### config.mk
export PLATFORM = asap7
export DESIGN_NAME = memory_stage
export DESIGN_NICKNAME = d
export VERILOG_FILES = /design/src/rtl/memory_stage.sv
export SDC_FILE = /design/constraint.sdc
export NUM_CORES = 1
export LEC_CHECK = 0
export BUFFER_PORTS_ARGS = -buffer_cell BUFx4_ASAP7_75t_R
export CORE_ASPECT_RATIO = 2
export CORE_MARGIN = 0.5
export CORE_UTILIZATION = 35
export CORNER = BC
export CTS_CLUSTER_SIZE = 16
export DETAILED_ROUTE_END_ITERATION = 10
export PLACE_DENSITY_LB_ADDON = 0.25
export SETUP_SLACK_MARGIN = 40.0
export SKIP_LAST_GASP = 1
export SLEW_MARGIN = 10
export SYNTH_ARGS = -nofsm -noshare
export SYNTH_HDL_FRONTEND = slang
export SYNTH_SLANG_ARGS = --single-unit
export TNS_END_PERCENT = 10
### constraint.sdc
# times in ps, capacitances in fF
create_clock -name clk -period 485 [get_ports clk]
set_clock_uncertainty 20 [all_clocks]
set_input_delay 48.5 -clock clk [delete_from_list [all_inputs] [get_ports clk]]
set_output_delay 48.5 -clock clk [all_outputs]
set_load 5 [all_outputs]
### src/rtl/memory_stage.sv
// memory_stage -- pipeline stage after execute.
//
// Runs ARM single data transfers (LDR/STR: word or byte, pre/post-index,
// up/down, base writeback) over a simple req/ready data bus. Upstream is
// stalled while an access is outstanding. Non-memory instructions and their
// register writes are forwarded to writeback one cycle later.
//
// Build option: define MEMORY_ROTATE_EN to return unaligned word loads
// rotated right by 8*addr[1:0]. Without it, word load data is returned as
// read. Word accesses always drive bus_addr[1:0] = 00 in both builds.
//
// Parameters
//   ADDR_W  data bus address width (<= 32). The computed address is
//           truncated to this width.
//
// Ports
//   clk, Nrst              clock, asynchronous active-low reset
//   stall, flush           downstream stall (hold outputs), kill this stage
//   inbubble, pc, insn     incoming slot from execute
//   op0, op1, op2          base Rn, offset, store data Rd
//   write_reg/num/data     register write pending from execute
//   outstall               stall to upstream stages (combinational)
//   outbubble, outpc, outinsn
//   out_write_reg/num/data primary register write (load result or forwarded)
//   out_base_wr/num/data   base register writeback
//   bus_req, bus_wr, bus_addr, bus_wdata, bus_be   registered bus request
//   bus_ready, bus_rdata   bus handshake and load data
module memory_stage #(
  parameter int ADDR_W = 32
) (
  input  logic              clk,
  input  logic              Nrst,
  input  logic              stall,
  input  logic              flush,
  input  logic              inbubble,
  input  logic [31:0]       pc,
  input  logic [31:0]       insn,
  input  logic [31:0]       op0,
  input  logic [31:0]       op1,
  input  logic [31:0]       op2,
  input  logic              write_reg,
  input  logic [3:0]        write_num,
  input  logic [31:0]       write_data,
  output logic              outstall,
  output logic              outbubble,
  output logic              out_write_reg,
  output logic [3:0]        out_write_num,
  output logic [31:0]       out_write_data,
  output logic              out_base_wr,
  output logic [3:0]        out_base_num,
  output logic [31:0]       out_base_data,
  output logic [31:0]       outpc,
  output logic [31:0]       outinsn,
  output logic              bus_req,
  output logic              bus_wr,
  output logic [ADDR_W-1:0] bus_addr,
  output logic [31:0]       bus_wdata,
  output logic [3:0]        bus_be,
  input  logic              bus_ready,
  input  logic [31:0]       bus_rdata
);

  typedef enum logic [1:0] {IDLE, BUSY, DONE} state_t;

  state_t state_q, state_d;

  // Shift right by whole bytes; with MEMORY_ROTATE_EN the bytes shifted out
  // come back in at the top.
  function automatic logic [31:0] load_format(input logic [31:0] d,
                                              input logic [1:0]  lane,
                                              input logic        is_byte);
    logic [31:0] sh;
    sh = d >> {lane, 3'b000};
    if (is_byte) begin
      return {24'h000000, sh[7:0]};
    end
`ifdef MEMORY_ROTATE_EN
    // Shifting by 32 gives zero, so lane 0 returns d unchanged.
    return sh | (d << (6'd32 - {1'b0, lane, 3'b000}));
`else
    return d;
`endif
  endfunction

  function automatic logic [3:0] byte_enables(input logic [1:0] lane,
                                              input logic       is_byte);
    return is_byte ? (4'b0001 << lane) : 4'b1111;
  endfunction

  // Decode and address generation on the incoming slot
  logic        is_mem;
  logic        mem_go;
  logic [31:0] off_addr;
  logic [31:0] acc_addr;
  logic [31:0] bus_addr_full;
  logic        base_wb;
  logic        f_p, f_u, f_b, f_w, f_l;

  assign f_p = insn[24];
  assign f_u = insn[23];
  assign f_b = insn[22];
  assign f_w = insn[21];
  assign f_l = insn[20];

  // insn[25] & insn[4] is the register-shifted/media space, not a transfer.
  assign is_mem   = (insn[27:26] == 2'b01) && !(insn[25] && insn[4]);
  assign mem_go   = is_mem && !inbubble && !flush;
  assign off_addr = f_u ? (op0 + op1) : (op0 - op1);
  assign acc_addr = f_p ? off_addr : op0;
  assign bus_addr_full = f_b ? acc_addr : {acc_addr[31:2], 2'b00};
  // A load into its own base register keeps the loaded value.
  assign base_wb  = (!f_p || f_w) && !(f_l && (insn[15:12] == insn[19:16]));

  // Context of the access in flight, captured when it leaves IDLE
  logic [31:0] pc_p0;
  logic [31:0] insn_p0;
  logic        ld_p0;
  logic        byte_p0;
  logic [1:0]  lane_p0;
  logic [3:0]  rd_p0;
  logic [3:0]  rn_p0;
  logic        base_wb_p0;
  logic [31:0] base_data_p0;
  logic [31:0] rdata_p1;
  logic        kill_p0;

  logic        cap_ctx;
  logic        bus_done;
  logic        out_ld;
  logic        kill;

  logic        nxt_bubble;
  logic        nxt_wr;
  logic [3:0]  nxt_wnum;
  logic [31:0] nxt_wdata;
  logic        nxt_bwr;
  logic [3:0]  nxt_bnum;
  logic [31:0] nxt_bdata;
  logic [31:0] nxt_pc;
  logic [31:0] nxt_insn;

  assign bus_done = (state_q == BUSY) && bus_ready;
  assign kill     = kill_p0 || flush;

  always_comb begin
    state_d    = state_q;
    outstall   = stall;
    cap_ctx    = 1'b0;
    out_ld     = !stall;
    // Default output slot is a bubble
    nxt_bubble = 1'b1;
    nxt_wr     = 1'b0;
    nxt_wnum   = write_num;
    nxt_wdata  = write_data;
    nxt_bwr    = 1'b0;
    nxt_bnum   = 4'h0;
    nxt_bdata  = 32'h0;
    nxt_pc     = pc;
    nxt_insn   = insn;
    unique case (state_q)
      IDLE: begin
        if (mem_go) begin
          outstall = 1'b1;
          cap_ctx  = 1'b1;
          state_d  = BUSY;
        end else begin
          nxt_bubble = inbubble || flush;
          nxt_wr     = write_reg && !inbubble && !flush;
        end
      end
      BUSY: begin
        outstall = 1'b1;
        if (bus_ready) begin
          state_d = DONE;
        end
      end
      DONE: begin
        if (!stall) begin
          state_d    = IDLE;
          nxt_bubble = kill;
          nxt_wr     = ld_p0 && !kill;
          nxt_wnum   = rd_p0;
          nxt_wdata  = load_format(rdata_p1, lane_p0, byte_p0);
          nxt_bwr    = base_wb_p0 && !kill;
          nxt_bnum   = rn_p0;
          nxt_bdata  = base_data_p0;
          nxt_pc     = pc_p0;
          nxt_insn   = insn_p0;
        end
      end
      default: begin
        state_d = IDLE;
      end
    endcase
  end

  // State, kill flag and registered bus request
  always_ff @(posedge clk or negedge Nrst) begin
    if (!Nrst) begin
      state_q   <= IDLE;
      kill_p0   <= 1'b0;
      bus_req   <= 1'b0;
      bus_wr    <= 1'b0;
      bus_addr  <= '0;
      bus_wdata <= 32'h0;
      bus_be    <= 4'h0;
    end else begin
      state_q <= state_d;
      if (cap_ctx) begin
        kill_p0 <= 1'b0;
      end else if ((state_q != IDLE) && flush) begin
        // The access still runs to completion; only its result is dropped.
        kill_p0 <= 1'b1;
      end
      if (cap_ctx) begin
        bus_req   <= 1'b1;
        bus_wr    <= !f_l;
        bus_addr  <= bus_addr_full[ADDR_W-1:0];
        bus_wdata <= f_b ? {4{op2[7:0]}} : op2;
        bus_be    <= byte_enables(acc_addr[1:0], f_b);
      end else if (bus_done) begin
        bus_req <= 1'b0;
      end
    end
  end

  // Access context and load data capture
  always_ff @(posedge clk) begin
    if (cap_ctx) begin
      pc_p0        <= pc;
      insn_p0      <= insn;
      ld_p0        <= f_l;
      byte_p0      <= f_b;
      lane_p0      <= acc_addr[1:0];
      rd_p0        <= insn[15:12];
      rn_p0        <= insn[19:16];
      base_wb_p0   <= base_wb;
      base_data_p0 <= off_addr;
    end
    if (bus_done) begin
      rdata_p1 <= bus_rdata;
    end
  end

  // Output registers towards writeback
  always_ff @(posedge clk or negedge Nrst) begin
    if (!Nrst) begin
      outbubble      <= 1'b1;
      out_write_reg  <= 1'b0;
      out_write_num  <= 4'h0;
      out_write_data <= 32'h0;
      out_base_wr    <= 1'b0;
      out_base_num   <= 4'h0;
      out_base_data  <= 32'h0;
      outpc          <= 32'h0;
      outinsn        <= 32'h0;
    end else if (out_ld) begin
      outbubble      <= nxt_bubble;
      out_write_reg  <= nxt_wr;
      out_write_num  <= nxt_wnum;
      out_write_data <= nxt_wdata;
      out_base_wr    <= nxt_bwr;
      out_base_num   <= nxt_bnum;
      out_base_data  <= nxt_bdata;
      outpc          <= nxt_pc;
      outinsn        <= nxt_insn;
    end
  end

endmodule

-- Word-level counts from Yosys, hierarchy flattened
Index checks and enable logic that the tools add are counted.
- register bits after elaboration: 353
- latch bits: 0
- bits in writable memories: 0
- ROM bits: 0
- input port bits: 235
- output and inout bits: 210
- word-level logic and storage cells: 97
- memories kept: 0
- $add $sub $neg: 2
- multiply operators: 0
- div/mod/pow operators: 0
- magnitude comparators: 0
- equality and inequality tests: 7
- shift operators: 2
- mux-type cells: 33
- bitwise gates (word level): 0
- reductions and logical operators: 27
- operators by type and width (operator ; count):
    $mux W32 ; 9
    $add A32 B32 Y32 ; 1
    $shr A32 B5 Y8 ; 1
    $sub A32 B32 Y32 ; 1
    $mux W1 ; 13
    $logic_and A1 B1 Y1 ; 12
    $mux W4 ; 3
    $mux W2 ; 4
    $logic_not A1 Y1 ; 7
    $ne A2 B2 Y1 const B ; 3
    $pmux W1 S2 ; 3
    $pmux W2 S3 ; 1
    $reduce_bool A2 Y1 ; 3
    $eq A2 B1 Y1 const B ; 2
    $eq A4 B4 Y1 ; 1
    $shl A1 B2 Y4 const A ; 1
    $logic_or A1 B1 Y1 ; 3
    $reduce_and A3 Y1 ; 1
    $eq A2 B2 Y1 const B ; 1
    $logic_not A2 Y1 ; 1

-- Longest topological paths before layout
Gate-level depths: netlist of the first run.
- depth in word-level cells: 8
- depth in mapped cells: 15
- gate-level depth less buffers: 14

-- Worst setup path before layout of the first run
OpenSTA, ideal clock, no wires.
- path kind: input to register
- start: in op1[1]
- end: reg bus_addr[31]
- setup time: 14.8 ps
- arrival time: 358.9 ps
- required time: 450.2 ps
- path slack: 91.3 ps
- stages on the path: 14
- path buffers: 3
- path through: BUFx3 > OR4x1 > BUFx3 > OR4x1 > BUFx6f > OA31x2 > XOR2x2 > XOR2x2 > AND3x2 > AND3x4 > AOI221x1 > NAND2x1 > OA21x2 > OA211x2
- longest elaborated chain between the ends: 3
- elaborated cells between the ends (all ways): 4
- classes of those cells: add/sub (2); mux (2)
- ends and longest elaborated chain (what ; RTL line ; RTL):
    start: declaration ; 39 ; input logic [31:0] op1,
    $sub A32 B32 Y32 / $add A32 B32 Y32 (equally long branches) ; 108 ; assign off_addr = f_u ? (op0 + op1) : (op0 - op1);
    $mux W32 (*) ; 108 ;
    $mux W32 (*) ; 109 ; assign acc_addr = f_p ? off_addr : op0;
    end signal: assignment ; 218 ; bus_addr <= bus_addr_full[ADDR_W-1:0];
    end: declaration ; 56 ; output logic [ADDR_W-1:0] bus_addr,
Every way passes the cells marked *; elsewhere a longest branch is shown, timed or not.
A chain may end at the register's enable or synchronous reset.

-- Worst setup path in the final report of the first run
- start: in insn[23]
- end: reg bus_addr[31]
- longest elaborated chain between the ends: 2
- ends and longest elaborated chain (what ; RTL line ; RTL):
    start: declaration ; 37 ; input logic [31:0] insn,
    $mux W32 ; 108 ;
    $mux W32 ; 109 ;
Every way passes these cells.

==> results.json, run 1 <==
{
  "fin_cells": 3541,
  "root_buffer": "BUFx8",
  "first_global_vias": 22698,
  "worst_ep_arrival_time_ps": 412,
  "die_w_um": 21.2,
  "yosysUniqueCellTypes": 47,
  "drc": 0,
  "syn_to_final_growth_pct": 35.0,
  "syn_inst": 2171,
  "drt_wl_total_um": 7770,
  "ant_nets": 0,
  "dr.pass1.iters": 4,
  "hold_ws_ps": 3.79,
  "clock_path_buffers": 3,
  "route.m4.wl_um": 663,
  "reg2reg_depth": 7,
  "die_area_um2": 881,
  "leakagePower_nw": 219,
  "tightest_slew_ps": 263,
  "cts_sinks": 343,
  "postCtsSetupRepairBufs": 0,
  "num_vias": 23824,
  "vdd_drop_max_mv": 4.78,
  "std_cell_rows": 149,
  "worstHoldStart": "stall",
  "relSlewSlack": 0.179,
  "seq_power_share": 0.371,
  "yosysWarnings": 1,
  "layout-drive-gt1-share": 0.445,
  "ys_ff_latch": 343,
  "place.gp.congestion": 0.552,
  "tns_ps": 0,
  "antenna_cells": 0,
  "cts_tree": "built",
  "hold_end": "out_base_num[3]",
  "p_clk_frac": 0.162,
  "synth_seq_area_share": 0.413,
  "r2r-start": "state_q[0]",
  "r2r_end": "bus_wdata[16]",
  "min_path_type": "input pin to flop",
  "grt_pass1_wl_um": 12100,
  "design_area_um2": 387,
  "swShare": 0.362,
  "final_hold_viol_count": 0,
  "clk_latency_ps": 73,
  "boundaryPins": 445,
  "maxCapViolCount": 0,
  "crit_type": "input pin to flop",
  "avgRoutedWirePerCell_um": 2.19,
  "outcome": "complete, no violations",
  "hpwl_um": 5740,
  "htree_num_levels": 1,
  "rsz0062_at_grt": "false",
  "synth_flop_cell": "DFFASRHQNx1",
  "cts_made_buffers": 25,
  "die_h_um": 41.5,
  "grt_overflow": 0,
  "rrSetupSlack_ps": 145,
  "post_dp_cell_area_um2": 342,
  "placed_cells": 3007,
  "initial_core_util": 0.353,
  "clk_pin_slew_ps": 12,
  "drt-m2-wl_um": 2770,
  "cp.required_ps": 520,
  "cp_max_fo": 36,
  "clock.fmax_mhz": 2650,
  "power.internal_mw": 3.57,
  "m3_length_um": 4070,
  "track_usage": 0.105,
  "fin_ws_ps": 108,
  "fin_nets": 3460,
  "p_comb_frac": 0.468,
  "core_area_um2": 812,
  "setup_viol": 0,
  "viasPerCell": 6.73,
  "syn_area_per_cell_um2": 0.132,
  "async_flop_share": 0.618,
  "finalCritPeriodShare": 0.777,
  "startpoint_type": "input pin",
  "cp-end-kind": "flop",
  "hold_depth": 4,
  "dp_slack_ps": 51.7,
  "grt_max_degree": 107,
  "final_common_cell": "BUFx2",
  "finalCriticalPeriod_ps": 377,
  "drt_iter0_drc": 399,
  "layout_common_cells": "BUFx2, BUFx4, INVx1, AO21x1",
  "p_sw_mw": 2.03,
  "io_buffers": 444,
  "finalMaxSlewViolations": 0,
  "syn_area_um2": 287,
  "p_per_area_nw_per_um2": 14500
}
==> how the worst max path moves through the flow <==
| stage | start | to | slack [ps] | depth (start not counted) |
|---|---|---|---|---|
| after floorplan | op1[1] | bus_addr[31] | 91 | 14 |
| after global placement | op1[2] | bus_addr[31] | 54 | 13 |
| after detailed placement | op1[2] | bus_addr[31] | 52 | 13 |
| after CTS | insn[23] | bus_addr[28] | 119 | 16 |
| after global routing | insn[23] | bus_addr[24] | 105 | 16 |
| final | insn[23] | bus_addr[31] | 108 | 14 |
==> metal layers <==
| metal | global-route usage | vias up | part of all wire |
|---|---|---|---|
| M4 | 0.0207 | 227 | 0.085 |
| M7 | 0 | - | 0 |
| M3 | 0.234 | 1312 | 0.52 |
| M6 | 0 | 0 | 0 |
| M2 | 0.230 | 13122 | 0.36 |
| M1 | - | 9163 | - |
| M5 | 0.0240 | 0 | 0.033 |
==> critical path, stage by stage <==
cell      delay (ps)
BUFx2             10
BUFx4             31
INVx1             31
BUFx3             34
AND2x2            33
OAI21x1            7
AND3x2            25
XOR2x2            36
AND4x1            30
AND3x4            23
AOI221x1          17
NAND2x1           20
OA21x2            19
OA211x2           19
==> power groups by stage <==
stage	clock, mW	combinational [mW]	sequential [mW]
final	0.905	2.62	2.07
after global routing	0.952	2.72	2.10
after CTS	0.922	2.62	2.08
after detailed placement	0	2.37	2.10
after global placement	0	2.36	2.09
after floorplan	0	1.73	2.05
==> stage by stage <==
stage | total power [mW] | utilization
after floorplan | 3.78 | -
after global placement | 4.46 | 0.421
after detailed placement | 4.48 | 0.421
after CTS | 5.62 | 0.477
after global routing | 5.78 | 0.477
final | 5.60 | 0.477
==> timing repair <==
action                    in CTS  in global routing
hold buffers                 487                  1
hold endpoints to repair     310                  1
resized for setup              0                  0
==> cells in the mapped netlist (35+ instances only) <==
library cell,instances,area share
OA21x2,57,0.020
INVx1,291,0.044
AND3x1,39,0.012
NOR2x1,172,0.052
DFFASRHQNx1,212,0.28
NAND2x1,127,0.039
DFFHQNx1,131,0.13
AO32x1,35,0.014
OA211x2,117,0.048
AND2x2,103,0.031
AO21x1,267,0.081
OAI21x1,38,0.015
OR3x1,79,0.024
XOR2x2,47,0.026
BUFx2,139,0.035
AOI21x1,99,0.040
==> logic make-up after synthesis <==
logic type | after synthesis | synth area share
flops | 343 | 0.413
buf+inv | 438 | 0.0829
compound gates | 664 | 0.250
simple gates | 619 | 0.196
xor+xnor | 83 | 0.0468
fa+ha+maj | 23 | 0.0108
other cells | 1 | 0.000152
==> layout make-up <==
| class | count | area (um^2) |
|---|---|---|
| Multi-Input combinational cell | 1389 | 145 |
| Sequential cell | 343 | 119 |
| Inverter | 291 | 12.7 |
| Tap cell | 298 | 8.69 |
| Fill cell | 4126 | 425 |
| Clock inverter | 2 | 0.496 |
| Timing Repair Buffer | 962 | 84.0 |
| Tie cell | 212 | 9.27 |
| Clock buffer | 44 | 8.97 |
Power figures use the tool's default switching activity.
==> run 2, diff against run 1 <==
Clock period 485 ps to 390 ps, I/O delays scaled along.
==> run 2 against run 1 <==
  * Die area did not move
  * Critical path depth is 2 higher
  * Hold slack got worse by 0.49 ps
  * Combinational power grew 28%
  * Final cell count rose by 6.5%
  * Power increased by 26%
  * Sequential cell count stayed put
  * Routed wire length rose by 2.9%
  * First-iteration DRC count is 26% higher
  * Sequential share of layout area decreased by 1.4 points
  * Largest power group unchanged
==> results.json, run 2 (same netlist as run 1, synthesis figures left out) <==
{
  "outcome": "complete, no violations",
  "worst_ep_arrival_time_ps": 376,
  "grt_overflow": 0,
  "antenna_cells": 0,
  "first_global_vias": 23418,
  "final_common_cell": "BUFx2",
  "finalCritPeriodShare": 0.867,
  "maxCapViolCount": 0,
  "crit_chain": "BUFx4, OR4x1, BUFx6f, BUFx3, OA211x2, OR5x1, NOR3x1, AND3x1, AO221x1, AO31x2, AO21x1, XOR2x2, AO21x1, BUFx2, OA21x2, BUFx2",
  "leakagePower_nw": 233,
  "htree_num_levels": 1,
  "worstHoldStart": "op0[17]",
  "dr.pass1.iters": 6,
  "cp-end-kind": "flop",
  "clock.fmax_mhz": 2960,
  "critPathTopFamily": "compound AO/OA/AOI/OAI gates",
  "hold_depth": 5,
  "rrSetupSlack_ps": 94,
  "fin_nets": 3693,
  "clk_latency_ps": 76,
  "drt_iter0_drc": 501,
  "syn_to_final_growth_pct": 41.4,
  "core_area_um2": 812,
  "hpwl_um": 5810,
  "io_buffers": 444,
  "relSlewSlack": 0.290,
  "tightest_slew_ps": 227,
  "clock_path_buffers": 3,
  "initial_core_util": 0.353,
  "viasPerCell": 6.55,
  "hold_ws_ps": 3.29,
  "vdd_drop_max_mv": 7.08,
  "grt_pass1_wl_um": 12300,
  "drc": 0,
  "rsz0062_at_grt": "false",
  "postCtsSetupRepairBufs": 0,
  "r2r_end": "bus_wdata[28]",
  "layout-drive-gt1-share": 0.482,
  "boundaryPins": 445,
  "die_area_um2": 881,
  "crit_type": "input pin to flop",
  "finalMaxSlewViolations": 0,
  "critPathMaxStageDelay_ps": 32,
  "root_buffer": "BUFx8",
  "hold_end": "bus_addr[17]",
  "track_usage": 0.107,
  "startpoint_type": "input pin",
  "crit_slowest_cell": "OR4x1",
  "finalCriticalPeriod_ps": 338,
  "die_w_um": 21.2,
  "reg2reg_depth": 7,
  "num_vias": 24718,
  "drt_wl_total_um": 7990,
  "grt_max_degree": 71,
  "clk_pin_slew_ps": 13,
  "die_h_um": 41.5,
  "layout_common_cells": "BUFx2, BUFx4, INVx1, AO21x1",
  "final_hold_viol_count": 0,
  "cts_made_buffers": 25,
  "r2r-start": "state_q[0]",
  "avgRoutedWirePerCell_um": 2.12,
  "setup_viol": 0,
  "std_cell_rows": 149,
  "cp_max_fo": 11,
  "path_buf_inv": 5,
  "p_per_area_nw_per_um2": 17400,
  "cts_tree": "built",
  "place.gp.congestion": 0.558,
  "min_path_type": "input pin to flop",
  "cts_sinks": 343,
  "cp.required_ps": 428,
  "ant_nets": 0,
  "tns_ps": 0
}
[run 2: cell count changes in the layout (fill, tap and decap cells not counted)]
cell	delta
BUFx6f	+13
INVx8	-1
AND2x2	-1
AND2x4	+1
AND3x4	+1
BUFx2	+206
AND3x2	-1
OR2x4	-1
CKINVDCx16	+1
BUFx3	+12
OR2x2	+1
[run 2: area by class of cell]
cell class	count	area, um^2
Fill cell	4022	407
Timing Repair Buffer	1195	102
Tap cell	298	8.69
Sequential cell	343	119
Inverter	291	12.7
Clock buffer	42	8.82
Tie cell	212	9.27
Multi-Input combinational cell	1389	145
Clock inverter	2	0.787
[run 2: report_power, final]
part / total, mW / switching, mW / internal [mW]
registers: 2.58 / 0.413 / 2.16
logic: 3.36 / 1.63 / 1.73
clock network: 1.13 / 0.511 / 0.620
[run 2: timing repair]
item,in CTS,in global routing
resized for setup,0,0
hold buffers,616,80
endpoints found under the hold margin,327,75
[run 2: worst max-delay path by stage]
stage / from / to / slack, ps / depth (start not counted)
after global routing: op1[2] / bus_addr[19] / 53 / 16
after global placement: op1[2] / bus_addr[30] / 3 / 13
final: op1[2] / bus_addr[19] / 52 / 16
after floorplan: op1[1] / bus_addr[31] / 15 / 14
after detailed placement: op1[2] / base_data_p0[26] / 2 / 13
after CTS: op1[2] / bus_addr[19] / 61 / 16
[run 2: tightest hold or removal path: stages]
cell	delay [ps]
BUFx2	10
BUFx4	20
AO21x1	16
AO21x1	12
OA21x2	11
[run 2: stage by stage]
step,util,power (mW),setup WS [ps],instance area [um^2],cells
finish,0.499,7.07,51.9,406,3772
global route,0.499,7.29,52.9,406,3772
CTS,0.492,7.07,60.8,400,3692
detailed placement,0.425,5.58,2.24,345,3032
global placement,0.425,5.55,2.71,345,3032
floorplan,-,4.71,15.5,297,2382
[run 2: layer usage]
metal,wire (um),vias to the layer above,GRT usage,part of all wire
M7,0,-,0,0
M6,0,0,0,0
M5,250,0,0.0229,0.031
M4,682,226,0.0211,0.085
M3,4280,1342,0.244,0.54
M2,2780,13525,0.228,0.35
M1,-,9625,-,-
==> run 3, diff against run 2 <==
Settings changed: RECOVER_POWER set to 25.
==> run 3 against run 2 <==
  * Setup slack better by 0.24 ps
  * Routed wire length down 0.14%
  * Clock power about the same
  * Critical path depth unchanged
  * Critical endpoint unchanged
  * First-iteration DRC count down 6.8%
  * Sequential power about the same
  * Maximum frequency about the same
  * Clock-buffer cell count unchanged
  * Non-clock buffer count unchanged
  * Register-to-register slack about the same
==> results.json, run 3 (same netlist as run 1, synthesis figures left out) <==
{
  "critPathMaxStageDelay_ps": 32,
  "route.m4.wl_um": 697,
  "finalCriticalPeriod_ps": 338,
  "layout-drive-gt1-share": 0.482,
  "drt_wl_total_um": 7980,
  "boundaryPins": 445,
  "startpoint_type": "input pin",
  "htree_num_levels": 1,
  "post_dp_cell_area_um2": 345,
  "regArea_um2": 119,
  "crit_chain": "BUFx4, OR4x1, BUFx6f, BUFx3, OA211x2, OR5x1, NOR3x1, AND3x1, AO221x1, AO31x2, AO21x1, XOR2x2, AO21x1, BUFx2, OA21x2, BUFx2",
  "num_vias": 24655,
  "worstHoldStart": "op0[17]",
  "r2r-start": "state_q[0]",
  "viasPerCell": 6.54,
  "cp.required_ps": 428,
  "syn_to_final_growth_pct": 41.4,
  "core_area_um2": 812,
  "antenna_cells": 0,
  "std_cell_rows": 149,
  "crit_type": "input pin to flop",
  "path_buf_inv": 5,
  "clk_latency_ps": 73,
  "dr.pass1.iters": 6,
  "final_core_util": 0.499,
  "drc": 0,
  "drt_iter0_drc": 467,
  "rsz0062_at_grt": "false",
  "vdd_drop_max_mv": 7.08,
  "outcome": "complete, no violations",
  "cts_made_buffers": 25,
  "m3_length_um": 4270,
  "crit_slowest_cell": "OR4x1",
  "relSlewSlack": 0.296,
  "clock_path_buffers": 3,
  "finalPower_mw": 7.06,
  "die_w_um": 21.2,
  "clk_pin_slew_ps": 12,
  "fin_cells": 3772,
  "hold_ws_ps": 3.82,
  "setup_viol": 0,
  "root_buffer": "BUFx8",
  "finalMaxSlewViolations": 0,
  "critPathLaunch": "op1[2]",
  "postCtsSetupRepairBufs": 0,
  "final_hold_viol_count": 0,
  "worst_ep_arrival_time_ps": 375,
  "fillers": 4024,
  "maxCapViolCount": 0,
  "die_h_um": 41.5,
  "cts_resized": 0,
  "leakagePower_nw": 233,
  "cts_tree": "built",
  "clock.fmax_mhz": 2960,
  "final_common_cell": "BUFx2",
  "p_per_area_nw_per_um2": 17400,
  "avgRoutedWirePerCell_um": 2.12,
  "placed_cells": 3032,
  "ant_nets": 0,
  "min_path_type": "input pin to flop",
  "cp_max_fo": 11,
  "hpwl_um": 5810,
  "grt_max_degree": 71,
  "first_global_vias": 23418,
  "cts_sinks": 343,
  "grt_pass1_wl_um": 12300,
  "layout_common_cells": "BUFx2, BUFx4, INVx1, AO21x1",
  "die_area_um2": 881,
  "grt_overflow": 0,
  "multiInputGateArea_um2": 145,
  "design_area_um2": 405,
  "drt-m2-wl_um": 2760,
  "dp_slack_ps": 2.24,
  "fin_ws_ps": 52.2,
  "critPathTopFamily": "compound AO/OA/AOI/OAI gates",
  "tns_ps": 0,
  "io_buffers": 444,
  "cp-end-kind": "flop",
  "initial_core_util": 0.353,
  "place.gp.congestion": 0.558,
  "fin_nets": 3693,
  "tightest_slew_ps": 225,
  "track_usage": 0.107,
  "finalCritPeriodShare": 0.866
}
-- run 3: cell types whose count changed in the layout (fill, tap and decap cells not counted) --
cell    change
BUFx2       +6
BUFx6f      -2
BUFx4       -1
BUFx3       -3
-- run 3: power by group --
part | leakage, nW | switching, mW | internal [mW] | total, mW
combinational | 179 | 1.63 | 1.73 | 3.36
clock | 8.76 | 0.509 | 0.620 | 1.13
sequential | 44.8 | 0.413 | 2.17 | 2.58
-- run 3: worst register-to-register path: stages (launching register included) --
cell and delay (ps):
DFFASRHQNx1 58, NAND2x1 34, NOR2x2 37, BUFx6f 30, BUFx3 44, OA211x2 35, BUFx2 15, AOI21x1 8
-- run 3: final timing paths --
check / slack [ps] / cells past startpoint / to
min in group asynchronous: 18 / 5 / outpc[31]
min reg2reg: 14 / 1 / insn_p0[26]
max in group asynchronous: 254 / 5 / out_base_data[30]
min: 4 / 5 / bus_addr[17]
max reg2reg: 95 / 7 / bus_wdata[28]
max: 52 / 16 / bus_addr[19]
-- run 3: timing repair --
action | in CTS | in global routing
endpoints found under the hold margin | 327 | 75
hold buffers | 616 | 80
endpoints found under the setup margin | 0 | 0
-- run 3: cell type report --
cell class,count,share of cell area
repair buffers,1195,0.251
clock buffers,42,0.0218
multi-input cells,1389,0.357
well taps,298,0.0214
tie cells,212,0.0229
clock inverters,2,0.00194
flip-flops and latches,343,0.292
inverters,291,0.0314
-- run 3: routing by layer --
metal	track usage	share of wire	vias up
M7	0	0	-
M6	0	0	0
M5	0.0229	0.031	2
M4	0.0211	0.087	225
M3	0.244	0.53	1351
M2	0.228	0.35	13452
M1	-	-	9625
